**config.mk**
```make
export PLATFORM = asap7
export DESIGN_NAME = jtbubl_snd_comm
export DESIGN_NICKNAME = d
export VERILOG_FILES = /design/src/rtl/jtbubl_snd_comm.sv
export SDC_FILE = /design/constraint.sdc
export NUM_CORES = 1
export LEC_CHECK = 0
export BUFFER_PORTS_ARGS = -buffer_cell BUFx4_ASAP7_75t_R
export CAP_MARGIN = 40
export CELL_PAD_IN_SITES_DETAIL_PLACEMENT = 1
export CELL_PAD_IN_SITES_GLOBAL_PLACEMENT = 1
export CORE_AREA = 1.5 1.5 12.5 7.3
export CORNER = WC
export DETAILED_ROUTE_END_ITERATION = 6
export DIE_AREA = 0 0 14 8.8
export PLACE_DENSITY_LB_ADDON = 0.1
export SYNTH_ARGS = -nofsm -noshare
export SYNTH_HDL_FRONTEND = slang
export SYNTH_SLANG_ARGS = --single-unit
```
**constraint.sdc**
```tcl
# times in ps, capacitances in fF
create_clock -name clk24 -period 890 [get_ports clk24]
set_input_delay 178 -clock clk24 [delete_from_list [all_inputs] [get_ports clk24]]
set_output_delay 178 -clock clk24 [all_outputs]
set_load 1 [all_outputs]
```
**src/rtl/jtbubl_snd_comm.sv**
```systemverilog
// jtbubl_snd_comm
// Mailbox between the main CPU and the sound CPU. The main CPU posts a
// command byte that the sound CPU collects; the sound CPU posts a reply
// byte that the main CPU collects. Each direction has a pending flag,
// and the sound CPU can be interrupted through an active-low NMI while a
// command is waiting, if it has enabled that.
//
// Ports
//   clk24      system clock, all logic on its rising edge
//   rst        global synchronous reset, active-high
//   snd_rst    sound-CPU reset driven by the main CPU, synchronous, active-high
//   main_cs    main CPU access window
//   main_rnw   main CPU direction, 1 = read
//   main_addr  main CPU register select
//   main_dout  main CPU write data
//   main_din   registered read data returned to the main CPU
//   snd_cs     sound CPU access window
//   snd_rnw    sound CPU direction, 1 = read
//   snd_addr   sound CPU register select
//   snd_dout   sound CPU write data
//   snd_din    registered read data returned to the sound CPU
//   snd_nmi_n  NMI to the sound CPU, active-low, registered
//
// Register map (both sides)
//   0  read: the other side's latch; write: this side's latch + set flag
//   1  read: {6'b0, rep_pend, cmd_pend}; sound write sets nmi_en
//   2  read: 8'hFF; sound write clears nmi_en
//   3  read: 8'hFF; writes ignored
module jtbubl_snd_comm (
  input  logic       clk24,
  input  logic       rst,
  input  logic       snd_rst,
  input  logic       main_cs,
  input  logic       main_rnw,
  input  logic [1:0] main_addr,
  input  logic [7:0] main_dout,
  output logic [7:0] main_din,
  input  logic       snd_cs,
  input  logic       snd_rnw,
  input  logic [1:0] snd_addr,
  input  logic [7:0] snd_dout,
  output logic [7:0] snd_din,
  output logic       snd_nmi_n
);

  logic [7:0] cmdLatch_q, cmdLatch_d;
  logic [7:0] repLatch_q, repLatch_d;
  logic       cmdPend_q, cmdPend_d;
  logic       repPend_q, repPend_d;
  logic       nmiEn_q, nmiEn_d;
  logic [7:0] mainDin_q, mainDin_d;
  logic [7:0] sndDin_q, sndDin_d;
  logic       sndNmiN_q, sndNmiN_d;

  // Previous-cycle value of each decoded access term, for edge detection
  logic mainWrLast_q, mainWrLast_d;
  logic mainRdLast_q, mainRdLast_d;
  logic sndWrLast_q, sndWrLast_d;
  logic sndRdLast_q, sndRdLast_d;

  logic mainWrTerm, mainRdTerm, sndWrTerm, sndRdTerm;
  logic mainWrEv, mainRdEv, sndWrEv, sndRdEv;

  // Access terms and their one-shot events. A chip select held for many
  // cycles produces a single event on its first cycle. While the sound
  // CPU is held in reset its accesses produce no events at all, and its
  // edge history stays cleared so an access in progress at release is
  // seen as new.
  always_comb begin
    mainWrTerm = main_cs & ~main_rnw;
    mainRdTerm = main_cs &  main_rnw;
    sndWrTerm  = snd_cs  & ~snd_rnw;
    sndRdTerm  = snd_cs  &  snd_rnw;

    mainWrEv = mainWrTerm & ~mainWrLast_q;
    mainRdEv = mainRdTerm & ~mainRdLast_q;
    sndWrEv  = sndWrTerm  & ~sndWrLast_q & ~snd_rst;
    sndRdEv  = sndRdTerm  & ~sndRdLast_q & ~snd_rst;

    mainWrLast_d = mainWrTerm;
    mainRdLast_d = mainRdTerm;
    sndWrLast_d  = sndWrTerm & ~snd_rst;
    sndRdLast_d  = sndRdTerm & ~snd_rst;
  end

  // Latches and flags. Setting a pending flag wins over clearing it in
  // the same cycle, so a new command arriving as the previous one is
  // collected is never lost. A write while the flag is already set just
  // overwrites the latch.
  always_comb begin
    cmdLatch_d = cmdLatch_q;
    repLatch_d = repLatch_q;
    cmdPend_d  = cmdPend_q;
    repPend_d  = repPend_q;
    nmiEn_d    = nmiEn_q;

    if (mainWrEv && main_addr == 2'd0) begin
      cmdLatch_d = main_dout;
      cmdPend_d  = 1'b1;
    end else if (sndRdEv && snd_addr == 2'd0) begin
      cmdPend_d  = 1'b0;
    end

    if (sndWrEv && snd_addr == 2'd0) begin
      repLatch_d = snd_dout;
      repPend_d  = 1'b1;
    end else if (mainRdEv && main_addr == 2'd0) begin
      repPend_d  = 1'b0;
    end

    if (sndWrEv && snd_addr == 2'd1) begin
      nmiEn_d = 1'b1;
    end else if (sndWrEv && snd_addr == 2'd2) begin
      nmiEn_d = 1'b0;
    end

    if (snd_rst) begin
      repPend_d = 1'b0;
      nmiEn_d   = 1'b0;
    end
  end

  // Read data is refreshed every cycle from the current register values,
  // so a status read sees the state from before any flag change taking
  // effect on the same edge.
  always_comb begin
    mainDin_d = 8'hFF;
    if (main_cs && main_rnw) begin
      case (main_addr)
        2'd0:    mainDin_d = repLatch_q;
        2'd1:    mainDin_d = {6'b0, repPend_q, cmdPend_q};
        default: mainDin_d = 8'hFF;
      endcase
    end

    sndDin_d = 8'hFF;
    if (snd_cs && snd_rnw && !snd_rst) begin
      case (snd_addr)
        2'd0:    sndDin_d = cmdLatch_q;
        2'd1:    sndDin_d = {6'b0, repPend_q, cmdPend_q};
        default: sndDin_d = 8'hFF;
      endcase
    end

    sndNmiN_d = ~(cmdPend_q & nmiEn_q & ~snd_rst);
  end

  // State registers; the global reset overrides everything else
  always_ff @(posedge clk24) begin
    if (rst) begin
      cmdLatch_q   <= 8'h00;
      repLatch_q   <= 8'h00;
      cmdPend_q    <= 1'b0;
      repPend_q    <= 1'b0;
      nmiEn_q      <= 1'b0;
      mainDin_q    <= 8'hFF;
      sndDin_q     <= 8'hFF;
      sndNmiN_q    <= 1'b1;
      mainWrLast_q <= 1'b0;
      mainRdLast_q <= 1'b0;
      sndWrLast_q  <= 1'b0;
      sndRdLast_q  <= 1'b0;
    end else begin
      cmdLatch_q   <= cmdLatch_d;
      repLatch_q   <= repLatch_d;
      cmdPend_q    <= cmdPend_d;
      repPend_q    <= repPend_d;
      nmiEn_q      <= nmiEn_d;
      mainDin_q    <= mainDin_d;
      sndDin_q     <= sndDin_d;
      sndNmiN_q    <= sndNmiN_d;
      mainWrLast_q <= mainWrLast_d;
      mainRdLast_q <= mainRdLast_d;
      sndWrLast_q  <= sndWrLast_d;
      sndRdLast_q  <= sndRdLast_d;
    end
  end

  assign main_din  = mainDin_q;
  assign snd_din   = sndDin_q;
  assign snd_nmi_n = sndNmiN_q;

endmodule

```
# --- Word level (Yosys, flattened, before mapping) ---
# Cells that the tools add are included.
word_totals:
  out_inout_bits: 17
  input_bits: 27
  wordCells: 65
  ff_bits: 40
op_classes:
  eq_ne: 3
  mux: 8
  n_reduce_logical: 18
  bitwise: 24
op_table:
  columns: ["operator", "n"]
  rows:
  - ["case mux 8 bit (2 select lines)", 2]
  - ["bitwise AND 1 bit", 14]
  - ["inverter 1 bit", 10]
  - ["logical AND 1 bit", 9]
  - ["2-to-1 mux 1 bit", 6]
  - ["nonzero test 2 bit", 3]
  - ["OR reduction 2 bit", 3]
  - ["== test 2 x 1 -> 1 bit (second input constant)", 2]
  - ["zero test 2 bit", 2]
  - ["== test 2 bit (second input constant)", 1]
  - ["zero test 1 bit", 1]

# --- Longest topological paths before layout ---
# Gate-level depths: netlist (run 1).
depth:
  word_depth: 7
  depth_mapped: 8
  mapped_depth_nobuf: 4

# --- Worst setup path after synthesis (run 1) ---
# Ideal clock, no wire load.
synth_timing:
  path_kind: "input to register"
  start: "input snd_addr[0]"
  end: "register repLatch_q[7]"
  setup_slack_ps: 400.3
  cell_stages: 8
  t_required_ps: 863.2
  setup_time_ps: 26.8
  arrival_ps: 462.8
  n_path_buf: 4
  path_cell_list: "BUFx6f OR2x2 OR5x1 BUFx6f BUFx12f NAND2x1 OA211x2 BUFx6f"
synth_between:
  elab_chain_cells: 2
synth_rtl:
  columns: ["element", "line_no", "text"]
  rows:
  - ["from (decl)", "40", "input logic [1:0] snd_addr,"]
  - ["zero test 2 bit", "104", "if (sndWrEv && snd_addr == 2'd0) begin"]
  - ["logical AND 1 bit", "104", null]
  - ["to (signal assigned)", "165", "repLatch_q <= repLatch_d;"]
  - ["to (decl)", "47", "logic [7:0] repLatch_q, repLatch_d;"]
# Every way passes these cells.
# A chain may end at the register's enable or synchronous reset.

# --- Worst setup path after layout (run 1) ---
# Same ends and word-level chain as after synthesis.

==> results of run 1 <==
-- kinds of logic after synthesis --
logic type / count (synthesis) / share of synthesized area
flip-flops: 40 / 0.491
AO/OA/AOI/OAI: 38 / 0.177
AND/OR/NAND/NOR: 42 / 0.160
buffers and inverters: 54 / 0.171
-- power by group --
group | switching (W) | leakage [nW] | internal, W
combinational | 0.00000318 | 205 | 0.00000452
clock | 0.0000130 | 12.0 | 0.0000111
sequential | 0.000000581 | 116 | 0.0000430
-- flip-flops by register name, summed over array words and instances (netlist names) --
signal	count
sndRdLast_q	1
mainWrLast_q	1
mainRdLast_q	1
cmdLatch_q	8
repPend_q	1
snd_nmi_n	1
sndWrLast_q	1
main_din	8
snd_din	8
nmiEn_q	1
repLatch_q	8
cmdPend_q	1
-- worst paths after layout --
check | startpoint | endpoint | slack [ps] | cells past startpoint
hold / removal | repLatch_q[4] | main_din[4] | 76 | 1
setup / recovery | snd_addr[0] | repLatch_q[7] | 437 | 5
setup reg to reg | sndWrLast_q | repLatch_q[7] | 534 | 4
hold reg to reg | repLatch_q[4] | main_din[4] | 76 | 1
-- per-layer routing --
layer	wire length, microns	part of all wire
M7	0	0
M6	0	0
M5	20	0.045
M4	34	0.077
M3	182	0.41
M2	207	0.47
-- worst max-delay path, cell delays in order --
cell	delay (ps)
BUFx4	48
OR2x2	41
OR5x1	152
NAND2x1	40
OA211x2	46
-- area by class of cell --
type,instances,area share
Sequential cell,40,0.426
Multi-Input combinational cell,80,0.293
Timing Repair Buffer,44,0.163
Inverter,29,0.0463
Tap cell,42,0.0447
Clock buffer,7,0.0272
-- cells in the mapped netlist --
cell | instances | area share
AND4x1 | 1 | 0.0043
DFFHQNx1 | 40 | 0.49
BUFx3 | 4 | 0.015
AOI21x1 | 2 | 0.0098
BUFx6f | 10 | 0.061
OR3x1 | 1 | 0.0037
AND2x2 | 6 | 0.022
BUFx2 | 10 | 0.031
AND5x1 | 1 | 0.0049
NOR2x1 | 2 | 0.0074
AND3x1 | 6 | 0.022
AO21x1 | 7 | 0.026
OAI21x1 | 12 | 0.059
OR2x2 | 2 | 0.0074
OR5x1 | 3 | 0.015
INVx1 | 29 | 0.053
NAND2x1 | 20 | 0.074
BUFx12f | 1 | 0.011
OA211x2 | 16 | 0.079
OA21x2 | 1 | 0.0043
-- metrics by stage --
stage	total power (W)	hold WS [ps]	cell area (sq um)
floorplan	0.0000505	77.9	23.8
global placement	0.0000532	80.2	26.6
detailed placement	0.0000533	80.3	26.6
CTS	0.0000763	77.7	27.4
global route	0.0000780	80.4	27.4
finish	0.0000757	76.1	27.4
==> out/results.txt, run 1 <==
Power Density - 2770 nW/um^2
Pins Over Slew Limit - 0
Num CTS Buffers - 5
Drt pass-1 iters - 3
Die X - 14 microns
Largest net degree at the start of global routing - 18
Vias in the first global route - 1447
Min-delay worst type - register to register
Final hold vios - 0
FF+latch area - 11.7 sq um
Routed WL - 444 microns
F_max - 2210 MHz
DR vias - 1452
Register area share after synthesis - 0.491
Setup bufs post-CTS - 0
Fillcell total - 392
Port-buffer cells - 43
Hold_buf cts - 0
Footprint of the multi-input gates - 8.02 sq um
Area of the core - 62.2 sq um
Syn Nets - 201
Leak - 334 nW
Root Buffer - BUFx4
Final setup vio count - 0
M2 global-route usage - 0.120
RSZ-0062 raised after global routing - no
Fin cells - 242
Max VDD drop - 0.00109 V
Total Die Area - 123 sq um
Share of cells above drive strength 1 - 0.380
Congestion Overflow GR - 0
First-pass GRT wire length - 740 microns
Area grow syn2layout - 15.3%
Gr usage total - 0.0478
Dpl cells - 235
Total negative slack - 0 ps
CTS tree - built
Synth cell types - 20
PostCTS Resize Cnt - 0
Mean Syn Cell Area - 0.137 sq um
Crit. End Element - register
Slew HR - 0.296
Row Count - 21
ANT nets after route - 0
Global route hottest layer - M2
CP arrival - 511 ps
# H-tree levels - 2
Startpoint types - primary input
Setup ws final - 437 ps
Initial drt markers - 54
Post-DP HPWL - 348 microns
Final net count - 227
Ant. Diodes - 0
CP Max Fanout - 17
Commonest non-fill, non-tap cells in the layout - BUFx4, DFFHQNx1, INVx1, NAND2x1, OA211x2
Final Util - 0.441
Yosys reg bits - 40
Skew-Pair Late Insertion Delay - 79 ps
Grt M4 use - 0.0229
WS Path Type - primary input to register
CTS sink cnt - 40
Period minus WS final - 453 ps
Post-Synthesis Cells - 174
Chip height - 8.80 microns
Mapped Area - 23.8 sq um
Period utilization - 0.509
Max_cap viols - 0
Initial Utilization - 0.382
DRC - 0
GR Util M3 - 0.0754
Post-place setup slack - 349 ps
Ys Warns - 1
Worst EP required - 948 ps
Worst-path clk slew - 34 ps
CTS max path bufs - 2
WL/cell - 1.83 microns
Skew final - 4.23 ps
Status - complete, no violations
Routability cong. - 0.479
Slew @ Worst Pin - 225 ps
Routed vias/inst - 6.00
Ports - 44
Commonest non-fill, non-tap cell in the layout - BUFx4
Power figures use the tool's default switching activity.
==> run 2, diff against run 1 <==
Settings changed: CORE_AREA 1.5 1.5 12.5 7.3 to 1.5 1.5 12.8 7.4, DIE_AREA 0 0 14 8.8 to 0 0 14.3 8.9.
Clock period 890 ps to 390 ps, I/O delays scaled along.
==> run 2 against run 1 <==
Flip-flop and latch count is the same. Via count shrank 3.4%. Critical endpoint is now repLatch_q[1]. Sequential share of layout area down 0.58 points. Largest power group unchanged. Worst setup slack worse by 350 ps. Clock skew up 0.88 ps. Combinational power grew 130%. Die area increased by 3.3%. Highest routed layer unchanged. Worst hold slack lost 56 ps.
==> out/results.txt, run 2 (synthesized netlist as in run 1, its figures left out) <==
DR vias - 1402 (-3.4%)
Period minus WS final - 301 ps
Skew final - 5.11 ps (+0.881 ps)
Status - complete, no violations
RSZ-0062 raised after global routing - no
Commonest non-fill, non-tap cell in the layout - BUFx4
Share of cells above drive strength 1 - 0.392 (+0.0122)
Final hold vios - 0 (unchanged)
PostCTS Resize Cnt - 0 (unchanged)
WL/cell - 1.83 microns (-0.52%)
Worst hold start - rst
WS Path Type - register to register
Die X - 14.3 microns (+2.1%)
Largest net degree at the start of global routing - 18 (unchanged)
M2 global-route usage - 0.110 (-0.0107)
CP Max Fanout - 17 (unchanged)
FF+latch area - 11.7 sq um (unchanged)
Post-place setup slack - 25.9 ps (-323 ps)
Post-DP HPWL - 350 microns (+0.55%)
Power Density - 6300 nW/um^2 (+130%)
Total Die Area - 127 sq um (+3.3%)
Routability cong. - 0.498 (+4.0%)
Area of the core - 64.0 sq um (+3.0%)
GR Util M3 - 0.0700 (-0.00538)
Ports - 44 (unchanged)
CTS max path bufs - 2 (unchanged)
Row Count - 21 (unchanged)
Max_cap viols - 0 (unchanged)
Gr usage total - 0.0446 (-0.00313)
Initial Utilization - 0.371 (-0.0110)
Dpl cells - 238 (+1.3%)
Worst hold endpoint - cmdPend_q
Combinational Power Share - 0.103 (about the same)
Sw power - 0.0000397 W (+140%)
Final setup vio count - 0 (unchanged)
Min-delay worst type - primary input to register
Slew HR - 0.715 (+0.418)
First-pass GRT wire length - 717 microns (-3.1%)
Drt pass-1 iters - 2 (-1)
Leak - 342 nW (+2.5%)
CP arrival - 361 ps (-150 ps)
Routed vias/inst - 5.70 (-5.0%)
Routed WL - 449 microns (+1.1%)
CP Buf/Inv Count - 2 (+1)
Commonest non-fill, non-tap cells in the layout - BUFx4, DFFHQNx1, INVx1, NAND2x1, OA211x2
Ant. Diodes - 0 (unchanged)
Period utilization - 0.771
Num CTS Buffers - 5 (unchanged)
Final net count - 230 (+1.3%)
Root Buffer - BUFx4
R2R setup slack - 89 ps (-445 ps)
Setup bufs post-CTS - 0 (unchanged)
Hold_buf cts - 0 (unchanged)
Congestion Overflow GR - 0 (unchanged)
Worst path cell trace - INVx1, OR5x1, BUFx6f, NAND2x1, OA211x2
CP max stage delay - 86 ps (-66 ps)
Grt M4 use - 0.0186 (-0.00426)
Family with the most delay on the worst path - simple AND/OR/NAND/NOR gates
Clock power share - 0.327 (+0.009)
Sw frac - 0.227 (+0.00592)
Initial drt markers - 31 (-43%)
Slew @ Worst Pin - 91.4 ps (-134 ps)
# H-tree levels - 2 (unchanged)
Skew-Pair Late Insertion Delay - 80 ps (about the same)
Chip height - 8.90 microns (+1.1%)
Crit Reg-Reg Endpoint - repLatch_q[1]
Overall Power - 0.000175 W (+130%)
Max VDD drop - 0.00312 V (+190%)
Crit. End Element - register
Worst-path clk slew - 33 ps (about the same)
Internal cell power - 0.000135 W (+130%)
Fin cells - 246 (+1.7%)
ANT nets after route - 0 (unchanged)
Footprint of the multi-input gates - 8.02 sq um (unchanged)
Hold depth - 2 (+1)
Area grow syn2layout - 16.9%
CTS tree - built
Vias in the first global route - 1442 (-0.35%)
Global route hottest layer - M2
Fillcell total - 403 (+2.8%)
DRC - 0 (unchanged)
Setup ws final - 89.4 ps (-347 ps)
Startpoint types - register
Total negative slack - 0 ps (unchanged)
Pins Over Slew Limit - 0 (unchanged)
CTS sink cnt - 40 (unchanged)
Worst EP required - 451 ps (-497 ps)
Register share of total power - 0.569 (-0.008)
R2R cell count - 5 (+1)
R2r startpoint - sndWrLast_q
Port-buffer cells - 43 (unchanged)
CP max-delay cell - DFFHQNx1
F_max - 3330 MHz
[run 2: changes by cell type in the layout (fill, tap and decap cells not counted)]
| cell | previous run | this run |
|---|---|---|
| BUFx2 | 1 | 2 |
| BUFx6f | 0 | 1 |
| BUFx3 | 0 | 1 |
| INVx3 | 0 | 1 |
[run 2: power by group through the flow]
stage	Combinational, W	Clock [W]	Sequential (W)
floorplan	0.0000117	0	0.000103
global placement	0.0000179	0	0.000103
detailed placement	0.0000182	0	0.000103
CTS	0.0000183	0.0000581	0.0000995
global route	0.0000191	0.0000608	0.0000996
finish	0.0000181	0.0000572	0.0000995
[run 2: worst max-delay path by stage]
stage                           start             to  slack (ps)  depth (start not counted)
after global placement    snd_addr[1]  repLatch_q[5]          30                          6
after global routing      sndWrLast_q  repLatch_q[1]          82                          5
after floorplan           snd_addr[0]  repLatch_q[7]         0.3                          8
final                     sndWrLast_q  repLatch_q[1]          89                          5
after detailed placement  snd_addr[1]  repLatch_q[1]          26                          6
after CTS                 sndWrLast_q  repLatch_q[1]          90                          5
[run 2: cell type report]
| cell class | instances | area share |
|---|---|---|
| Clock inverter | 1 | 0.00263 |
| Inverter | 29 | 0.0457 |
| Multi-Input combinational cell | 80 | 0.289 |
| Clock buffer | 7 | 0.0268 |
| Tap cell | 42 | 0.0441 |
| Timing Repair Buffer | 47 | 0.172 |
| Sequential cell | 40 | 0.420 |
[run 2: per-layer routing]
layer	wire, microns	up-vias	share of wire
M1	-	600	-
M2	221	717	0.49
M3	174	58	0.39
M4	27	27	0.060
M5	24	0	0.053
M6	0	0	0
M7	0	-	0
[run 2: through the flow]
step	util	hold WS, ps	cell area, sq um
finish	0.434	20.4	27.8
global route	0.434	17.0	27.8
CTS	0.434	18.6	27.8
detailed placement	0.421	80.8	26.9
global placement	0.421	79.6	26.9
floorplan	-	69.3	23.8
==> run 3, diff against run 2 <==
Settings changed: ABC_AREA set to 1.
Clock period 390 ps to 300 ps, I/O delays scaled along.
==> run 3 against run 2 <==
Sequential share of layout area is 4.8 points lower. Die area stayed put. Synthesized area up 4.4%. Global-route usage increased by 0.50 points. Flip-flop and latch count is the same. Synthesized cell count up 0.57%. First-iteration DRC count down 39%. Critical path type is now register to primary output. Highest routed layer unchanged.
==> out/results.txt, run 3 <==
Area grow syn2layout - 26.5%
Adder-Cell Fraction of Synth Area - 0 (unchanged)
Pins Over Slew Limit - 0 (unchanged)
Num CTS Buffers - 5 (unchanged)
CP max stage delay - 81 ps (-5 ps)
Max_cap viols - 0 (unchanged)
Clock power share - 0.331 (+0.004)
RSZ-0062 raised after global routing - no
Synth cell types - 21 (+5.0%)
Area contributors post-synth - DFFHQNx1, OAI21x1, AOI21x1
CP Max Fanout - 1 (-16)
Post-DP HPWL - 418 microns (+19%)
Slew @ Worst Pin - 123 ps (+31.3 ps)
Skew final - 4.97 ps (-0.137 ps)
Port-buffer cells - 43 (unchanged)
Routed WL - 480 microns (+6.9%)
CTS sink cnt - 40 (unchanged)
Post-Synthesis Cells - 175 (+0.57%)
Drt pass-1 iters - 3 (+1)
Routability cong. - 0.495 (-0.74%)
Dpl cell area - 30.5 sq um (+13%)
PostCTS Resize Cnt - 0 (unchanged)
Area share of xor/xnor cells in the synthesized design - 0 (unchanged)
Biggest area consumer among synthesized cells - DFFHQNx1
Gr usage total - 0.0496 (+0.00496)
CTS max path bufs - 2 (unchanged)
Hold_buf cts - 0 (unchanged)
Async S/R FF share, synth - 0 (unchanged)
Slew HR - 0.617 (-0.0979)
DR vias - 1599 (+14%)
Crit. End Element - primary output
Skew-Pair Late Insertion Delay - 80 ps (about the same)
Final Util - 0.490 (+0.0563)
Register share of total power - 0.547 (-0.022)
Status - complete, no violations
Register area share after synthesis - 0.471 (-0.0205)
Worst EP required - 240 ps (-211 ps)
DRC - 0 (unchanged)
CP max-delay cell - DFFHQNx1
Period utilization - 0.919
Fillcell total - 435 (+7.9%)
Largest net degree at the start of global routing - 16 (-2)
Leak - 371 nW (+8.5%)
Sw power - 0.0000563 W (+42%)
Vias in the first global route - 1656 (+15%)
Final setup vio count - 0 (unchanged)
Commonest non-fill, non-tap cell in the layout - BUFx4
Internal cell power - 0.000179 W (+33%)
Setup ws final - 24.2 ps (-65.1 ps)
Commonest non-fill, non-tap cells in the layout - BUFx4, DFFHQNx1, INVx1, OAI21x1, AOI21x1
Worst-path clk slew - 36 ps (+3 ps)
Initial Utilization - 0.387 (+0.0162)
Largest family of logic cells by synthesized area - compound AO/OA/AOI/OAI gates
Total negative slack - 0 ps (unchanged)
Root Buffer - BUFx4
Post-Layout Inst Area - 31.4 sq um (+13%)
WS Path Type - register to primary output
Min-delay worst type - primary input to register
Yosys reg bits - 40 (unchanged)
Total Die Area - 127 sq um (unchanged)
Overall Power - 0.000236 W (+35%)
Power Density - 7510 nW/um^2 (+19%)
Ports - 44 (unchanged)
Syn Nets - 202 (+0.50%)
Mean Syn Cell Area - 0.142 sq um (+3.8%)
Simple-Gate Fraction of Synth Area - 0.183 (+0.0227)
CP arrival - 216 ps (-146 ps)
Count leader, synth - DFFHQNx1
Post-synthesis compound-gate area fraction - 0.238 (+0.0602)
ANT nets after route - 0 (unchanged)
Area of the core - 64.0 sq um (unchanged)
Family with the most delay on the worst path - flip-flops
# H-tree levels - 2 (unchanged)
Startpoint types - register
Ys flop type - DFFHQNx1
Period minus WS final - 276 ps
Chip height - 8.90 microns (unchanged)
Ant. Diodes - 0 (unchanged)
Worst path cell trace - INVx1, BUFx4
Row Count - 21 (unchanged)
Post-place setup slack - 1.25 ps (-24.6 ps)
Sw frac - 0.239 (+0.0124)
Final net count - 258 (+12%)
Setup bufs post-CTS - 0 (unchanged)
Mapped Area - 24.8 sq um (+4.4%)
F_max - 3630 MHz
Combinational Power Share - 0.123 (+0.020)
Congestion Overflow GR - 0 (unchanged)
Initial drt markers - 19 (-39%)
CTS tree - built
CP Buf/Inv Count - 2 (unchanged)
Share of the synthesized area in the top cell type - 0.471 (-0.0205)
First-pass GRT wire length - 801 microns (+12%)
Synth top cells by count - DFFHQNx1, INVx1, OAI21x1
Max VDD drop - 0.00403 V (+29%)
Ys Warns - 1 (unchanged)
Final hold vios - 0 (unchanged)
Die X - 14.3 microns (unchanged)
WL/cell - 1.75 microns (-4.0%)
Share of cells above drive strength 1 - 0.319 (-0.0732)
Routed vias/inst - 5.84 (+2.4%)
==> run 3: power by group through the flow <==
stage	combinational [W]	clock, W	sequential (W)
after floorplan	0.0000168	0	0.000134
after global placement	0.0000287	0	0.000134
after detailed placement	0.0000291	0	0.000134
after CTS	0.0000292	0.0000793	0.000129
after global routing	0.0000304	0.0000834	0.000129
final	0.0000289	0.0000779	0.000129
==> run 3: kinds of logic (layout without fill, tap and decap cells) <==
kind of cell,count (synthesis),count (layout)
AO/OA/AOI/OAI,52,52
flip-flops,40,40
AND/OR/NAND/NOR,39,39
buffers and inverters,44,101
==> run 3: through the flow <==
step	hold WS, ps	instances
3_3_place_gp	77.1	266
3_5_place_dp	78.6	266
2_1_floorplan	63.9	175
4_1_cts	6.27	274
6_report	8.25	274
5_1_grt	4.66	274
==> run 3: cell type report <==
type | count | area (sq um) | area share
Timing Repair Buffer | 56 | 5.50 | 0.175
Clock buffer | 7 | 0.787 | 0.0251
Tap cell | 42 | 1.22 | 0.0391
Sequential cell | 40 | 11.7 | 0.372
Multi-Input combinational cell | 91 | 10.4 | 0.332
Inverter | 37 | 1.69 | 0.0539
Clock inverter | 1 | 0.0729 | 0.00232
==> run 3: metal layers <==
metal,GRT usage,vias up,part of all wire,routed length (microns)
M7,0,-,0,0
M6,0,0,0,0
M5,0.0218,0,0.063,30
M4,0.0260,31,0.081,39
M3,0.0820,81,0.39,188
M2,0.115,824,0.46,222
M1,-,663,-,-
==> run 3: worst reg2reg max path, stage delays in order (launching register included) <==
cell and delay, ps:
DFFHQNx1 92, INVx1 32, NOR3x2 61, NAND2x1 34, AOI21x1 20
==> run 3: worst paths after layout <==
| kind | startpoint | endpoint | slack [ps] | depth (start not counted) |
|---|---|---|---|---|
| worst min register to register | cmdLatch_q[0] | cmdLatch_q[0] | 78 | 1 |
| worst max-delay path | snd_nmi_n | snd_nmi_n | 24 | 2 |
| worst min-delay path | snd_addr[0] | snd_din[4] | 8 | 2 |
| worst max register to register | sndWrLast_q | repPend_q | 39 | 4 |
